<file path="config.mk">
export PLATFORM = asap7
export DESIGN_NAME = vga_fetch_ctrl
export DESIGN_NICKNAME = d
export VERILOG_FILES = /design/src/rtl/vga_fetch_ctrl.sv
export SDC_FILE = /design/constraint.sdc
export NUM_CORES = 1
export LEC_CHECK = 0
export BUFFER_PORTS_ARGS = -buffer_cell BUFx4_ASAP7_75t_R
export CAP_MARGIN = 20
export CORE_AREA = 1.2 1.2 19.2 19.4
export CORNER = BC
export CTS_BUF_LIST = BUFx4_ASAP7_75t_R BUFx8_ASAP7_75t_R
export DETAILED_ROUTE_END_ITERATION = 8
export DIE_AREA = 0 0 20.4 20.6
export PLACE_DENSITY = 0.57
export SETUP_SLACK_MARGIN = 50.0
export SYNTH_ARGS = -nofsm -noshare
export SYNTH_HDL_FRONTEND = slang
export SYNTH_SLANG_ARGS = --single-unit
</file>
<file path="constraint.sdc">
# times in ps, capacitances in fF
create_clock -name clk -period 525 [get_ports clk]
set_input_delay 78.75 -clock clk [delete_from_list [all_inputs] [get_ports clk]]
set_output_delay 78.75 -clock clk [all_outputs]
set_load 10 [all_outputs]
</file>
<file path="src/rtl/vga_fetch_ctrl.sv">
`default_nettype none
// ============================================================================
// Module      : vga_fetch_ctrl
// Description : Pixel fetch scheduler between frame memory and the VGA
//               timing/colour stage. It reads 32-bit words, each holding two
//               12-bit pixels, over a req/gnt/rvalid port that allows one
//               outstanding read. Words go into a two-word ping-pong buffer.
//               One pixel is served for each data_req_i cycle.
//               frame_start_i flushes the buffer and restarts at the frame
//               base address. A pop of an empty buffer sets a sticky
//               underflow flag.
// Option      : `define VGA_FETCH_UFLOW_CNT_EN adds a saturating 16-bit
//               underflow event counter. Without it, uflow_cnt_o is 0 and
//               the counter has no flops.
// Ports       : clk, resetn (async, active-low)
//               enable_i       - allow new memory requests
//               base_addr_i    - frame base byte address (sampled on start)
//               frame_words_i  - words per frame (sampled on start)
//               frame_start_i  - flush buffer, restart at base
//               data_req_i     - pixel consumed this cycle
//               data_o         - current pixel, 0 when buffer empty
//               mem_req_o/mem_addr_o/mem_gnt_i/mem_rvalid_i/mem_rdata_i
//                              - single-outstanding read port
//               underflow_o    - sticky pop-on-empty flag
//               busy_o         - request or response in flight
//               uflow_cnt_o    - underflow event count (optional)
// Revision    : 1.0 - initial release
// ============================================================================
module vga_fetch_ctrl #(
    parameter int AW   = 32,
    parameter int FW_W = 20
) (
    input  logic            clk,
    input  logic            resetn,
    input  logic            enable_i,
    input  logic [AW-1:0]   base_addr_i,
    input  logic [FW_W-1:0] frame_words_i,
    input  logic            frame_start_i,
    input  logic            data_req_i,
    output logic [11:0]     data_o,
    output logic            mem_req_o,
    output logic [AW-1:0]   mem_addr_o,
    input  logic            mem_gnt_i,
    input  logic            mem_rvalid_i,
    input  logic [31:0]     mem_rdata_i,
    output logic            underflow_o,
    output logic            busy_o,
    output logic [15:0]     uflow_cnt_o
);

    typedef enum logic [2:0] {
        S_IDLE  = 3'd0,
        S_REQ   = 3'd1,
        S_WAIT  = 3'd2,
        S_DRAIN = 3'd3,
        S_DONE  = 3'd4
    } state_t;

    state_t            state_q, state_d;
    // Each bank keeps only the two pixel fields: {pixel1, pixel0}.
    logic [1:0][23:0]  bank_q, bank_d;
    logic [1:0]        valid_q, valid_d;
    logic              rd_bank_q, rd_bank_d;
    logic              wr_bank_q, wr_bank_d;
    logic              pix_sel_q, pix_sel_d;
    logic [AW-1:0]     addr_q, addr_d;
    logic [FW_W-1:0]   words_left_q, words_left_d;
    logic              mem_req_q, mem_req_d;
    logic              busy_q, busy_d;
    logic              underflow_q, underflow_d;
    logic              next_ok;

    // The nibbles between the pixel fields carry no pixel information.
    logic unused_rdata_bits;
    assign unused_rdata_bits = ^{mem_rdata_i[31:28], mem_rdata_i[15:12]};

    assign data_o = !valid_q[rd_bank_q] ? 12'h000 :
                    (pix_sel_q ? bank_q[rd_bank_q][23:12] : bank_q[rd_bank_q][11:0]);

    assign mem_req_o   = mem_req_q;
    assign mem_addr_o  = addr_q;
    assign busy_o      = busy_q;
    assign underflow_o = underflow_q;

    always_comb begin
        state_d      = state_q;
        bank_d       = bank_q;
        valid_d      = valid_q;
        rd_bank_d    = rd_bank_q;
        wr_bank_d    = wr_bank_q;
        pix_sel_d    = pix_sel_q;
        addr_d       = addr_q;
        words_left_d = words_left_q;
        underflow_d  = underflow_q;

        if (frame_start_i) begin
            valid_d      = 2'b00;
            rd_bank_d    = 1'b0;
            wr_bank_d    = 1'b0;
            pix_sel_d    = 1'b0;
            underflow_d  = 1'b0;
            addr_d       = base_addr_i;
            words_left_d = frame_words_i;
        end else begin
            // The consumer pops from rd_bank and the fill writes wr_bank.
            // Both can happen in the same cycle: a fill only lands on an
            // invalid bank and a pop only drains a valid one.
            if (data_req_i) begin
                if (valid_q[rd_bank_q]) begin
                    pix_sel_d = ~pix_sel_q;
                    if (pix_sel_q) begin
                        valid_d[rd_bank_q] = 1'b0;
                        rd_bank_d          = ~rd_bank_q;
                    end
                end else begin
                    underflow_d = 1'b1;
                end
            end
            if (state_q == S_WAIT && mem_rvalid_i) begin
                bank_d[wr_bank_q]  = {mem_rdata_i[27:16], mem_rdata_i[11:0]};
                valid_d[wr_bank_q] = 1'b1;
                wr_bank_d          = ~wr_bank_q;
            end
            if (state_q == S_REQ && mem_gnt_i) begin
                addr_d = addr_q + AW'(4);
                if (words_left_q != '0) begin
                    words_left_d = words_left_q - FW_W'(1);
                end
            end
        end

        // A new request may follow a fill directly. The check uses the
        // buffer state after this cycle's fill and pop.
        next_ok = enable_i && !valid_d[wr_bank_d] && (words_left_q != '0);

        case (state_q)
            S_IDLE:  if (enable_i && !valid_q[wr_bank_q] && words_left_q != '0) state_d = S_REQ;
            S_REQ:   if (mem_gnt_i) state_d = S_WAIT;
            S_WAIT:  if (mem_rvalid_i) begin
                         if (words_left_q == '0) state_d = S_DONE;
                         else                    state_d = next_ok ? S_REQ : S_IDLE;
                     end
            S_DRAIN: if (mem_rvalid_i) state_d = S_IDLE;
            S_DONE:  state_d = S_DONE;
            default: state_d = S_IDLE;
        endcase

        // A restart must still absorb a response that has already been
        // granted. That response is discarded in DRAIN. A response arriving
        // in the restart cycle itself is dropped along with the flush.
        if (frame_start_i) begin
            case (state_q)
                S_REQ:   state_d = mem_gnt_i ? S_DRAIN : S_IDLE;
                S_WAIT:  state_d = mem_rvalid_i ? S_IDLE : S_DRAIN;
                S_DRAIN: state_d = mem_rvalid_i ? S_IDLE : S_DRAIN;
                default: state_d = S_IDLE;
            endcase
        end

        mem_req_d = (state_d == S_REQ);
        busy_d    = (state_d == S_REQ) || (state_d == S_WAIT) || (state_d == S_DRAIN);
    end

    always_ff @(posedge clk or negedge resetn) begin
        if (!resetn) begin
            state_q      <= S_IDLE;
            bank_q       <= '0;
            valid_q      <= 2'b00;
            rd_bank_q    <= 1'b0;
            wr_bank_q    <= 1'b0;
            pix_sel_q    <= 1'b0;
            addr_q       <= '0;
            words_left_q <= '0;
            mem_req_q    <= 1'b0;
            busy_q       <= 1'b0;
            underflow_q  <= 1'b0;
        end else begin
            state_q      <= state_d;
            bank_q       <= bank_d;
            valid_q      <= valid_d;
            rd_bank_q    <= rd_bank_d;
            wr_bank_q    <= wr_bank_d;
            pix_sel_q    <= pix_sel_d;
            addr_q       <= addr_d;
            words_left_q <= words_left_d;
            mem_req_q    <= mem_req_d;
            busy_q       <= busy_d;
            underflow_q  <= underflow_d;
        end
    end

`ifdef VGA_FETCH_UFLOW_CNT_EN
    logic [15:0] uflow_cnt_q, uflow_cnt_d;

    always_comb begin
        uflow_cnt_d = uflow_cnt_q;
        // A restart outranks an underflow in the same cycle.
        if (data_req_i && !valid_q[rd_bank_q] && !frame_start_i && uflow_cnt_q != 16'hFFFF) begin
            uflow_cnt_d = uflow_cnt_q + 16'd1;
        end
    end

    always_ff @(posedge clk or negedge resetn) begin
        if (!resetn) uflow_cnt_q <= 16'h0000;
        else         uflow_cnt_q <= uflow_cnt_d;
    end

    assign uflow_cnt_o = uflow_cnt_q;
`else
    assign uflow_cnt_o = 16'h0000;
`endif

endmodule
`default_nettype wire

</file>
<file path="asap7_excerpts/config.mk">
# Some lines of asap7/config.mk
# A value set with ?= is a default, which the design's own settings replace.
export DONT_USE_CELLS          = *x1p*_ASAP7* *xp*_ASAP7*
export DONT_USE_CELLS          += SDF* ICG*
export IO_PLACER_H             ?= M4
export IO_PLACER_V             ?= M5
export MIN_ROUTING_LAYER       ?= M2
export MIN_CLK_ROUTING_LAYER   ?= M4
export MAX_ROUTING_LAYER       ?= M7
</file>
<file path="asap7_excerpts/tech.lef">
# Some lines of asap7/lef/asap7_tech_1x_201209.lef
LAYER M1
  TYPE ROUTING ;
  DIRECTION VERTICAL ;
  PITCH 0.036 ;
  WIDTH 0.018 ;
END M1
LAYER M2
  TYPE ROUTING ;
  DIRECTION HORIZONTAL ;
  WIDTH 0.018 ;
  PITCH 0.045 0.036 ;
END M2
LAYER M3
  TYPE ROUTING ;
  DIRECTION VERTICAL ;
  PITCH 0.036 ;
  WIDTH 0.018 ;
END M3
LAYER M4
  TYPE ROUTING ;
  DIRECTION HORIZONTAL ;
  PITCH 0.048 ;
  WIDTH 0.024 ;
END M4
LAYER M5
  TYPE ROUTING ;
  DIRECTION VERTICAL ;
  PITCH 0.048 ;
  WIDTH 0.024 ;
END M5
LAYER M6
  TYPE ROUTING ;
  DIRECTION HORIZONTAL ;
  PITCH 0.064 ;
  WIDTH 0.032 ;
END M6
LAYER M7
  TYPE ROUTING ;
  DIRECTION VERTICAL ;
  PITCH 0.064 ;
  WIDTH 0.032 ;
  TYPE ROUTING ;
  DIRECTION VERTICAL ;
END M7
# Some lines of asap7/lef/asap7sc7p5t_28_R_1x_220121a.lef
SITE asap7sc7p5t
  CLASS CORE ;
  SIZE 0.054 BY 0.270 ;
END asap7sc7p5t
</file>
<file path="asap7_excerpts/setRC.tcl">
# Some lines of asap7/setRC.tcl
# Resistance in kohm and capacitance in fF, per um of wire. Final timing uses extracted values instead.
set_layer_rc -layer M2 -resistance 4.62311E-02 -capacitance 1.84542E-01
set_layer_rc -layer M3 -resistance 3.63251E-02 -capacitance 1.53955E-01
set_layer_rc -layer M4 -resistance 2.03083E-02 -capacitance 1.89434E-01
set_layer_rc -layer M5 -resistance 1.93005E-02 -capacitance 1.71593E-01
set_layer_rc -layer M6 -resistance 1.18619E-02 -capacitance 1.76146E-01
set_layer_rc -layer M7 -resistance 1.25311E-02 -capacitance 1.47030E-01
set_wire_rc -signal -resistance 3.23151E-02 -capacitance 1.73323E-01
set_wire_rc -clock -resistance 5.13971E-02 -capacitance 1.44549E-01
</file>
<file path="asap7_excerpts/cells.lib">
/* An excerpt, not the whole library; the values are those that the flow read. It holds, for a
   selection of cell families, the type with the most total area after synthesis of run 1. Some
   cells of the worst setup path after layout of run 1 are included. Some of that path's arcs have
   their delay table, with only the index points near the path's slews and loads. Where several
   tables fit an arc's edges, the slowest sets its delay; tables that set no delay on this path are
   left out. Further tables are examples, with their first few index points only. Units and nominal
   conditions, the same in each file, are given once. Other cells, attributes and tables are
   omitted. */
/* asap7/lib/NLDM/asap7sc7p5t_AO_RVT_FF_nldm_211120.lib.gz */
library (asap7sc7p5t_AO_RVT_FF_nldm_211120) {
  delay_model : table_lookup;
  capacitive_load_unit (1,ff);
  leakage_power_unit : "1pW";
  time_unit : "1ps";
  voltage_unit : "1V";
  nom_temperature : 0;
  nom_voltage : 0.77;
  operating_conditions (PVT_0P77V_0C) {
    process : 1;
    temperature : 0;
    voltage : 0.77;
  }
  power_lut_template (power_template_7x7_x1) {
    variable_1 : input_transition_time;
    variable_2 : total_output_net_capacitance;
  }
  cell (AO21x1_ASAP7_75t_R) {
    area : 0.08748;
    leakage_power () {
      value : 82.0151;
    }
    pin (Y) {
      direction : output;
      function : "(A1 * A2) + (B)";
      max_capacitance : 46.08;
      internal_power () {
        related_pin : "B";
        when : "(!A1 * !A2)";
        rise_power (power_template_7x7_x1) {
          index_1 ("5, 10");
          index_2 ("0.72, 1.44");
          values ( \
            "0.124563, 0.130423", \
            "0.118582, 0.123404" \
          );
        }
      }
    }
    pin (A1) {
      direction : input;
      capacitance : 0.620008;
    }
    pin (A2) {
      direction : input;
      capacitance : 0.634173;
    }
    pin (B) {
      direction : input;
      capacitance : 0.634463;
    }
  }
}
/* asap7/lib/NLDM/asap7sc7p5t_INVBUF_RVT_FF_nldm_220122.lib.gz */
library (asap7sc7p5t_INVBUF_RVT_FF_nldm_211120) {
  lu_table_template (delay_template_7x7_x1) {
    variable_1 : input_net_transition;
    variable_2 : total_output_net_capacitance;
  }
  cell (BUFx4_ASAP7_75t_R) {
    area : 0.10206;
    pin (Y) {
      direction : output;
      function : "A";
      max_capacitance : 184.32;
      timing () {
        related_pin : "A";
        timing_sense : positive_unate;
        timing_type : combinational;
        cell_fall (delay_template_7x7_x1) {
          index_1 ("5, 10, 20");
          index_2 ("5.76, 11.52");
          values ( \
            "21.5124, 25.7711", \
            "23.065, 27.3391", \
            "26.5185, 30.7907" \
          );
        }
      }
    }
    pin (A) {
      direction : input;
      capacitance : 0.581966;
    }
  }
  cell (INVx1_ASAP7_75t_R) {
    area : 0.04374;
    leakage_power () {
      value : 32.6162;
    }
    pin (Y) {
      direction : output;
      function : "!A";
      max_capacitance : 46.08;
      timing () {
        related_pin : "A";
        timing_sense : negative_unate;
        timing_type : combinational;
        cell_fall (delay_template_7x7_x1) {
          index_1 ("40, 80, 160");
          index_2 ("5.76, 11.52, 23.04");
          values ( \
            "27.2499, 40.9069, 67.4718", \
            "35.6269, 53.035, 80.1167", \
            "45.8437, 69.4384, 104.651" \
          );
        }
      }
    }
    pin (A) {
      direction : input;
      capacitance : 0.683716;
    }
  }
}
/* asap7/lib/NLDM/asap7sc7p5t_OA_RVT_FF_nldm_211120.lib.gz */
library (asap7sc7p5t_OA_RVT_FF_nldm_211120) {
  lu_table_template (delay_template_7x7_x1) {
    variable_1 : input_net_transition;
    variable_2 : total_output_net_capacitance;
  }
  cell (OA211x2_ASAP7_75t_R) {
    area : 0.11664;
    pin (Y) {
      direction : output;
      function : "(A1 * B * C) + (A2 * B * C)";
      max_capacitance : 92.16;
      timing () {
        related_pin : "C";
        timing_sense : positive_unate;
        timing_type : combinational;
        when : "(A1 * A2 * B)";
        cell_fall (delay_template_7x7_x1) {
          index_1 ("40, 80");
          index_2 ("1.44, 2.88, 5.76");
          values ( \
            "39.046, 41.9706, 46.5695", \
            "51.105, 54.2167, 59.0118" \
          );
        }
      }
    }
    pin (A1) {
      direction : input;
      capacitance : 0.541166;
    }
    pin (A2) {
      direction : input;
      capacitance : 0.570419;
    }
    pin (B) {
      direction : input;
      capacitance : 0.437017;
    }
    pin (C) {
      direction : input;
      capacitance : 0.447261;
    }
  }
  cell (OA21x2_ASAP7_75t_R) {
    area : 0.10206;
    pin (Y) {
      direction : output;
      function : "(A1 * B) + (A2 * B)";
      max_capacitance : 92.16;
      timing () {
        related_pin : "A1";
        timing_sense : positive_unate;
        timing_type : combinational;
        cell_fall (delay_template_7x7_x1) {
          index_1 ("5, 10, 20, 40");
          index_2 ("1.44, 2.88");
          values ( \
            "16.9888, 19.4744", \
            "18.0556, 20.5361", \
            "20.2547, 22.7275", \
            "23.7309, 26.284" \
          );
        }
      }
    }
    pin (A1) {
      direction : input;
      capacitance : 0.618357;
    }
    pin (A2) {
      direction : input;
      capacitance : 0.64849;
    }
    pin (B) {
      direction : input;
      capacitance : 0.636321;
    }
  }
}
/* asap7/lib/NLDM/asap7sc7p5t_SIMPLE_RVT_FF_nldm_211120.lib.gz */
library (asap7sc7p5t_SIMPLE_RVT_FF_nldm_250407) {
  cell (NOR2x1_ASAP7_75t_R) {
    area : 0.08748;
    cell_leakage_power : 45.8729;
    leakage_power () {
      value : 45.8729;
    }
    pin (Y) {
      direction : output;
      function : "(!A * !B)";
      max_capacitance : 46.08;
    }
    pin (A) {
      direction : input;
      capacitance : 1.08944;
    }
    pin (B) {
      direction : input;
      capacitance : 1.10419;
    }
  }
}
/* asap7/lib/NLDM/asap7sc7p5t_SEQ_RVT_FF_nldm_220123.lib */
library (asap7sc7p5t_SEQ_RVT_FF_nldm_220123) {
  lu_table_template (delay_template_7x7) {
    variable_1 : input_net_transition;
    variable_2 : total_output_net_capacitance;
  }
  power_lut_template (passive_power_template_7x1) {
    variable_1 : input_transition_time;
  }
  cell (DFFASRHQNx1_ASAP7_75t_R) {
    area : 0.37908;
    leakage_power () {
      value : 190.671;
    }
    pin (QN) {
      direction : output;
      function : "IQN";
      max_capacitance : 46.08;
      timing () {
        related_pin : "CLK";
        timing_sense : non_unate;
        timing_type : rising_edge;
        cell_rise (delay_template_7x7) {
          index_1 ("20, 40, 80");
          index_2 ("11.52, 23.04");
          values ( \
            "76.7139, 107.432", \
            "80.6348, 111.372", \
            "85.7843, 116.456" \
          );
        }
      }
    }
    pin (CLK) {
      direction : input;
      capacitance : 0.503152;
      internal_power () {
        when : "(!D * !RESETN * !SETN * !QN)";
        rise_power (passive_power_template_7x1) {
          index_1 ("5, 10");
          values ( \
            "0.3345, 0.32966" \
          );
        }
      }
    }
    pin (D) {
      direction : input;
      capacitance : 0.623429;
    }
    pin (RESETN) {
      direction : input;
      capacitance : 0.802909;
    }
    pin (SETN) {
      direction : input;
      capacitance : 1.16446;
    }
    ff (IQN,IQNN) {
      clear : "!SETN";
      clocked_on : "CLK";
      next_state : "!D";
      preset : "!RESETN";
    }
  }
}
</file>
## Word level (Yosys, flattened, before mapping)

Index checks and enable logic that the tools add are counted.

| word-level totals | value |
|---|---|
| bits in registers | 111 |
| bits in latches | 0 |
| bits in writable memories | 0 |
| ROM bits | 0 |
| input bits | 91 |
| output and inout port bits | 63 |
| word-level logic and storage cells | 111 |
| memories | 0 |

| cells by class | value |
|---|---|
| add/sub/neg operators | 2 |
| multipliers | 0 |
| divide/modulo/power cells | 0 |
| order comparisons | 5 |
| equality and inequality tests | 8 |
| shift-type cells | 0 |
| muxes and demuxes | 51 |
| bitwise gates (word level) | 7 |
| reduce and logical (&&, ||, !) cells | 26 |

Operators by type and width:

| kind | number |
|---|---|
| $mux 24 | 3 |
| $mux 32 | 2 |
| $mux 20 | 3 |
| $bwmux 48 | 1 |
| $add 32x3->32 const B | 1 |
| $demux 24 s1 | 1 |
| $mux 12 | 2 |
| $mux 1 | 21 |
| $logic_not 20->1 | 1 |
| $reduce_bool 20->1 | 1 |
| $sub 20x1->20 const B | 1 |
| $mux 3 | 6 |
| $mux 2 | 8 |
| $pmux 3 s5 | 1 |
| $eq 3x2->1 const B | 4 |
| $reduce_bool 2->1 | 5 |
| $logic_and 1x1->1 | 8 |
| $reduce_and 2->1 | 4 |
| $eq 3x1->1 const B | 2 |
| $lt 1x2->1 const B | 3 |
| $not 1->1 | 4 |
| $pmux 2 s2 | 1 |
| $eq 3x3->1 const B | 1 |
| $logic_not 3->1 | 1 |
| 10 further kinds | 14 |

## Depth between registers and ports, before layout

Gate-level depths: netlist of run 1.

| depth | value |
|---|---|
| word-level depth | 26 |
| mapped depth | 8 |
| mapped depth without buffers | 5 |

## Worst setup path after synthesis of run 1

OpenSTA, ideal clock, no wires.

| path | value |
|---|---|
| path kind | register -> output |
| start | reg pix_sel_q |
| end | out data_o[10] |
| arrival | 150.8 ps |
| data required time | 446.2 ps |
| setup slack | 295.5 ps |
| cell stages (with the launch flop) | 5 |
| cell sequence | DFFASRHQNx1 > INVx1 > BUFx2 > OA211x2 > OA21x2 |

| on the way | value |
|---|---|
| cells in the longest elaborated chain, start to end | 2 |

RTL lines:

| what | RTL line | RTL |
|---|---|---|
| start, declared | 65 | `logic pix_sel_q, pix_sel_d;` |
| start signal, assigned | 183 | `pix_sel_q <= pix_sel_d;` |
| $mux 12 | 78 | `(pix_sel_q ? bank_q[rd_bank_q][23:12] : bank_q[rd_bank_q][11:0]);` |
| $mux 12 | 77 | `assign data_o = !valid_q[rd_bank_q] ? 12'h000 :` |
| end, declared | 40 | `output logic [11:0] data_o,` |

No other way between the ends.

## Final worst setup path of run 1

| path | value |
|---|---|
| start | reg pix_sel_q |
| end | out data_o[9] |

Same word-level chain as after synthesis.

## The excerpt's cells in the synthesized netlist of run 1

Cells by type:

| cell | number | area (um2) |
|---|---|---|
| DFFASRHQNx1 | 111 | 42.078 |
| AO21x1 | 91 | 7.961 |
| NOR2x1 | 53 | 4.636 |
| INVx1 | 91 | 3.980 |
| OA211x2 | 32 | 3.732 |
| OA21x2 | 25 | 2.552 |
| types not in the excerpt (36) | 299 | 31.055 |
| total | 702 | 95.995 |

## Slew, load and delay along the final worst setup path of run 1

Loads are pin plus wire capacitance. Wire resistance can move a delay away from a plain table lookup.

| start of the path | value |
|---|---|
| path kind | register -> output |
| clock arrival at the launching flip-flop | 51.5 ps |

Arcs:

| cell | timing arc | edge in and out | wire delay to the input (ps) | slew at the input (ps) | load capacitance (fF) | cell delay (ps) | output arrival (ps) |
|---|---|---|---|---|---|---|---|
| DFFASRHQNx1 | CLK -> QN | rise -> rise | 0.0 | 23.3 | 13.33 | 80.8 | 132.3 |
| INVx1 | A -> Y | rise -> fall | 1.6 | 91.2 | 11.04 | 52.4 | 186.3 |
| OA211x2 | C -> Y | fall -> fall | 2.6 | 76.3 | 1.19 | 49.4 | 238.3 |
| OA21x2 | A1 -> Y | fall -> fall | 0.1 | 12.1 | 1.53 | 18.6 | 257.1 |
| BUFx4 | A -> Y | fall -> fall | 0.3 | 8.5 | 10.13 | 25.2 | 282.6 |

| end of the path | value |
|---|---|
| arrival | 283.7 ps |
| data required time | 446.2 ps |
| setup slack | 162.6 ps |

==> reports/results.tsv, run 1 <==
metric	value	unit
mapped cell area	96.0	um^2
# port buffers	129	
# setup viols final	0	
Worst Path Max Fanout	17	
part of the Yosys area used for sequential elements	0.438	
XOR/XNOR Fraction of Synth Area	0.0410	
DRT M2 WL	892	um
total power	1170	uW
DRT iter0 DRCs	223	
CP Launch Type	register	
unrepaired setup endpoints after global routing	no	
synth unique cells	42	
vias	7030	
max incr delay on CP	81	ps
worst min-delay path class	in2async	
Cell Pwr Density	10000	nW/um^2
CTS Buf Count	9	
Total GRT Usage	0.0641	
CP bufs+invs	2	
post-synthesis simple-gate area fraction	0.222	
cts hold-fix bufs	0	
Die Y	20.6	um
mean post-synth cell area	0.137	um^2
Fin. Hold Viols	0	
CTS tree	done	
largest net degree at the start of global routing	93	
LEAKAGE	0.0572	uW
M4 wire length	154	um
Clk Latency, worst-skew pair	53	ps
first-pass GRT wire length	3430	um
post-synthesis compound-gate area fraction	0.211	
maxcap violations	0	
antenna cells	0	
initial core utilization	0.300	
CTS H-tree lvls	3	
cells resized by post-CTS repair	0	
drt wl/cell	2.09	um
Chip Width	20.4	um
FP Rows	66	
final wirelength	2200	um
post-synthesis adder-cell area fraction	0	
main combinational cell family by area after synthesis	simple AND/OR/NAND/NOR gates	
Max clock buf depth	2	
fin area	116	um^2
core area	319	um^2
CTS Root Cell	BUFx4	
yosys synthesis warning count	1	
vias in the first global route	6472	
HPWL after detailed placement	1560	um
IO Count	154	
post-CTS setup buffers	0	
relative slew slack	0.132	
critical path class	reg2out	
# nets final	1006	
synth-to-layout area growth	21.1	%
first drt pass iteration count	3	
Reg clk slew, reported paths	24	ps
skew final	4.54	ps
Yosys reg bits	111	
Detail Route Antenna Nets	0	
ys flop type	DFFASRHQNx1	
final-report max-slew violation count	0	
Fmax achieved	2760	MHz
die area	420	um^2
Overflow after GRT	0	
Async SR Flop Fraction	1.00	
CP top delay family	flip-flops	
placement-stage cell area	114	um^2
share of layout cells above drive strength 1	0.303	
PnR worst setup slack	163	ps
Tmin final	362	ps
clk sinks	111	
Setup WS pre-CTS	169	ps
Final Util	0.364	
Critical Path End Type	output pin	
Post-Syn Instances	702	
outcome	finished, final reports clean	
routed wl M3	1020	um
GPL Wtd Cong	0.523	
ordered list of cells on the worst path	INVx1 -> OA211x2 -> OA21x2 -> BUFx4	
Residual DRC	0	
Vias/cell	6.68	
slowest cell on the critical path	DFFASRHQNx1	
worst endpoint required time	446	ps
setup TNS	0	ps
period utilization	0.690	
WP data arrival	284	ps
Tightest Pin Transition	278	ps
VDD IR max	2.11	mV
## worst register-to-register path, stage by stage (launching register included)
cell	delay (ps)
DFFASRHQNx1	67
NAND2x2	27
OR3x1	63
AOI22x1	72
OA211x2	58
AOI21x1	10
## cells in the final DEF (no fill, tap or decap), types with 2 or more instances in the layout
cell / Yosys / final
AO32x1: 2 / 2
OA211x2: 32 / 32
BUFx4: 0 / 139
INVx2: 0 / 2
XNOR2x2: 17 / 17
OR5x1: 9 / 9
BUFx8: 0 / 3
AOI21x1: 8 / 8
TIEHIx1: 1 / 111
AO21x2: 2 / 2
AND3x1: 18 / 18
OA221x2: 3 / 3
TIELOx1: 1 / 16
AND5x1: 4 / 4
NAND2x1: 41 / 41
AND2x2: 32 / 32
AOI221x1: 5 / 5
AOI22x1: 3 / 3
OR2x2: 11 / 11
INVx1: 91 / 91
OA21x2: 25 / 25
OAI21x1: 10 / 10
OR4x1: 20 / 20
BUFx3: 4 / 4
DFFASRHQNx1: 111 / 111
OAI22x1: 3 / 3
OR3x1: 22 / 22
AO221x1: 2 / 2
NOR2x1: 53 / 53
XNOR2x1: 6 / 6
AO21x1: 91 / 91
NAND2x2: 2 / 2
AND4x1: 11 / 11
## cell families (layout without fill, tap and decap cells)
kind of cell | count (synthesis) | after routing
AO/OA/AOI/OAI | 190 | 190
AND/OR/NAND/NOR | 228 | 228
buffers and inverters | 147 | 240
XOR/XNOR | 24 | 24
other | 2 | 127
flip-flops | 111 | 111
## flip-flops by register name, indices dropped and copies added (netlist names)
name / count
state_q: 3
pix_sel_q: 1
busy_o: 1
rd_bank_q: 1
mem_req_o: 1
bank_q: 48
mem_addr_o: 32
words_left_q: 20
valid_q: 2
underflow_o: 1
wr_bank_q: 1
## Yosys cell counts, types with 6 or more instances
| cell type | number | area (um^2) |
|---|---|---|
| XNOR2x2 | 17 | 2.73 |
| OR5x1 | 9 | 1.05 |
| OR2x2 | 11 | 0.962 |
| AND4x1 | 11 | 1.12 |
| NOR2x1 | 53 | 4.64 |
| INVx1 | 91 | 3.98 |
| OR4x1 | 20 | 2.04 |
| OAI21x1 | 10 | 1.17 |
| NAND2x1 | 41 | 3.59 |
| BUFx2 | 49 | 3.57 |
| AOI21x1 | 8 | 0.933 |
| DFFASRHQNx1 | 111 | 42.1 |
| OR3x1 | 22 | 1.92 |
| AO21x1 | 91 | 7.96 |
| AND2x2 | 32 | 2.80 |
| XNOR2x1 | 6 | 1.05 |
| OA21x2 | 25 | 2.55 |
| AND3x1 | 18 | 1.57 |
| OA211x2 | 32 | 3.73 |
## path summary, 6_finish.rpt
kind / to / slack, ps / cells past startpoint / startpoint
setup / recovery: data_o[9] / 163 / 4 / pix_sel_q
max in group asynchronous: mem_addr_o[21] / 369 / 2 / resetn
hold / removal: words_left_q[2] / 34 / 1 / resetn
min in group clk: mem_addr_o[7] / 40 / 2 / base_addr_i[7]
hold reg to reg: words_left_q[15] / 44 / 1 / words_left_q[15]
setup reg to reg: words_left_q[0] / 214 / 5 / state_q[2]
## area by class of cell
class / instances / area (um^2)
fill: 1648 / 203
sequential: 111 / 42.1
inverter: 91 / 3.98
clock buffer: 13 / 1.55
timing repair buffer: 133 / 13.5
tap: 132 / 3.85
tie: 127 / 5.55
multi-input combinational: 442 / 45.5
clock inverter: 3 / 0.190
## power by group
part,internal [uW],switching (uW),total [uW]
registers,414,91.8,505
logic,237,245,482
clock network,73.6,105,178
## per-stage QoR
stage               hold slack (ps)  instances
floorplan                      40.9        827
global placement               43.9       1036
detailed placement             44.0       1036
CTS                            37.5       1052
global route                   36.2       1052
finish                         34.1       1052
## per-layer routing
metal,share of wire,vias up,global-route usage
M1,-,2656,-
M2,0.40,3935,0.149
M3,0.46,316,0.118
M4,0.070,123,0.0185
M5,0.063,0,0.0308
M6,0,0,0
M7,0,-,0
Note: power is estimated with default switching activity, not from simulation.
==> inputs of run 2 (changes only) <==
clock period = 370 ps   (was 525 ps; I/O delays follow)
==> run 2 against run 1 <==
  * Clock skew rose by 0.38 ps
  * Core utilization rose by 0.064 points
  * Worst setup slack lost 96 ps
  * Largest cell class unchanged
  * Highest routed layer unchanged
==> reports/results.tsv, run 2 (synthesis gave the netlist of run 1 again) <==
metric	value	unit
Cell Count, Final, Fillers Out	1056	
first-pass GRT wire length	3410	um
critical path class	reg2out	
final wirelength	2180	um
CP Launch Type	register	
CP bufs+invs	3	
# setup viols final	0	
Overflow after GRT	0	
Min Hold Slack	17.2	ps
CP top delay family	buffers and inverters	
placement-stage cell area	115	um^2
Critical Path End Type	output pin	
CTS tree	done	
filler cell count	1638	
Total GRT Usage	0.0637	
CTS H-tree lvls	3	
Fmax achieved	3300	MHz
Detail Route Antenna Nets	0	
M4 wire length	158	um
Die Y	20.6	um
cells resized by post-CTS repair	0	
final-report max-slew violation count	0	
setup TNS	0	ps
ordered list of cells on the worst path	BUFx3 -> INVx1 -> OA211x2 -> OA21x2 -> BUFx4	
CTS Root Cell	BUFx4	
grt M3 use	0.118	
unrepaired setup endpoints after global routing	no	
largest reg by FF count	bank_q	
die area	420	um^2
clk sinks	111	
GPL Wtd Cong	0.528	
vias	7018	
Residual DRC	0	
largest net degree at the start of global routing	97	
first drt pass iteration count	3	
FP Rows	66	
Max clock buf depth	2	
# nets final	1010	
fin area	116	um^2
synth-to-layout area growth	21.3	%
IO Count	154	
dpl cells	1040	
outcome	finished, final reports clean	
max reg flops	48	
maxcap violations	0	
WP data arrival	248	ps
commonest non-fill, non-tap cell in the layout	BUFx4	
core area	319	um^2
VDD IR max	2.63	mV
# port buffers	129	
Clk Latency, worst-skew pair	53	ps
share of layout cells above drive strength 1	0.306	
Fin. Hold Viols	0	
Setup WS pre-CTS	64.6	ps
antenna cells	0	
slowest cell on the critical path	OA211x2	
global routing's busiest layer	M2	
HPWL after detailed placement	1550	um
relative slew slack	0.199	
routed wl M3	1000	um
most frequent cells in the layout	140 x BUFx4, 111 x DFFASRHQNx1, 111 x TIEHIx1	
Reg clk slew, reported paths	24	ps
drt wl/cell	2.06	um
post-CTS setup buffers	0	
M2 GRT Util	0.145	
CTS Buf Count	9	
worst endpoint required time	315	ps
cts hold-fix bufs	0	
DRT iter0 DRCs	110	
PnR worst setup slack	66.7	ps
vias in the first global route	6524	
DRT M2 WL	880	um
initial core utilization	0.300	
Tmin final	303	ps
Cell Pwr Density	14100	nW/um^2
Worst Path Max Fanout	17	
LEAKAGE	0.0576	uW
Chip Width	20.4	um
skew final	4.92	ps
Tightest Pin Transition	256	ps
period utilization	0.820	
worst min-delay path class	in2reg	
max incr delay on CP	45	ps
Vias/cell	6.65	
M4 Use GR	0.0203	
## run 2: cell count changes in the layout (fill, tap and decap cells not counted)
| cell | change |
|---|---|
| BUFx6f | +1 |
| INVx2 | -1 |
| INVx4 | +4 |
| BUFx3 | +3 |
| BUFx8 | -3 |
| INVx3 | -1 |
| BUFx4 | +1 |
## run 2: final cells by class
cell class / instances / area, um^2 / share of cell area
clock buffers: 11 / 1.12 / 0.00964
clock inverters: 5 / 0.408 / 0.00351
inverters: 91 / 3.98 / 0.0342
multi-input cells: 442 / 45.5 / 0.391
flip-flops and latches: 111 / 42.1 / 0.361
well taps: 132 / 3.85 / 0.0331
tie cells: 127 / 5.55 / 0.0477
repair buffers: 137 / 13.9 / 0.120
## run 2: final timing paths
kind / cells past startpoint / endpoint / start / slack, ps
setup / recovery: 5 / data_o[9] / pix_sel_q / 67
hold / removal: 2 / mem_addr_o[7] / base_addr_i[7] / 17
setup reg to reg: 5 / words_left_q[0] / words_left_q[4] / 96
hold reg to reg: 1 / words_left_q[11] / words_left_q[11] / 44
max in group asynchronous: 1 / bank_q[1] / resetn / 279
min in group asynchronous: 1 / mem_addr_o[0] / resetn / 23
## run 2: through the flow
step | utilization | power (uW)
after floorplan | - | 1290
final | 0.364 | 1640
after CTS | 0.364 | 1650
after detailed placement | 0.360 | 1420
after global placement | 0.360 | 1410
after global routing | 0.364 | 1700
## run 2: where the power goes
part	leakage (uW)	total, uW	internal, uW	switching, uW
sequential	0.0131	714	587	127
combinational	0.0433	688	338	350
clock	0.00113	238	79.2	159
## run 2: per-layer routing
| layer | part of all wire | vias up |
|---|---|---|
| M1 | - | 2664 |
| M6 | 0 | 0 |
| M5 | 0.063 | 0 |
| M4 | 0.073 | 119 |
| M7 | 0 | - |
| M2 | 0.40 | 3892 |
| M3 | 0.46 | 343 |
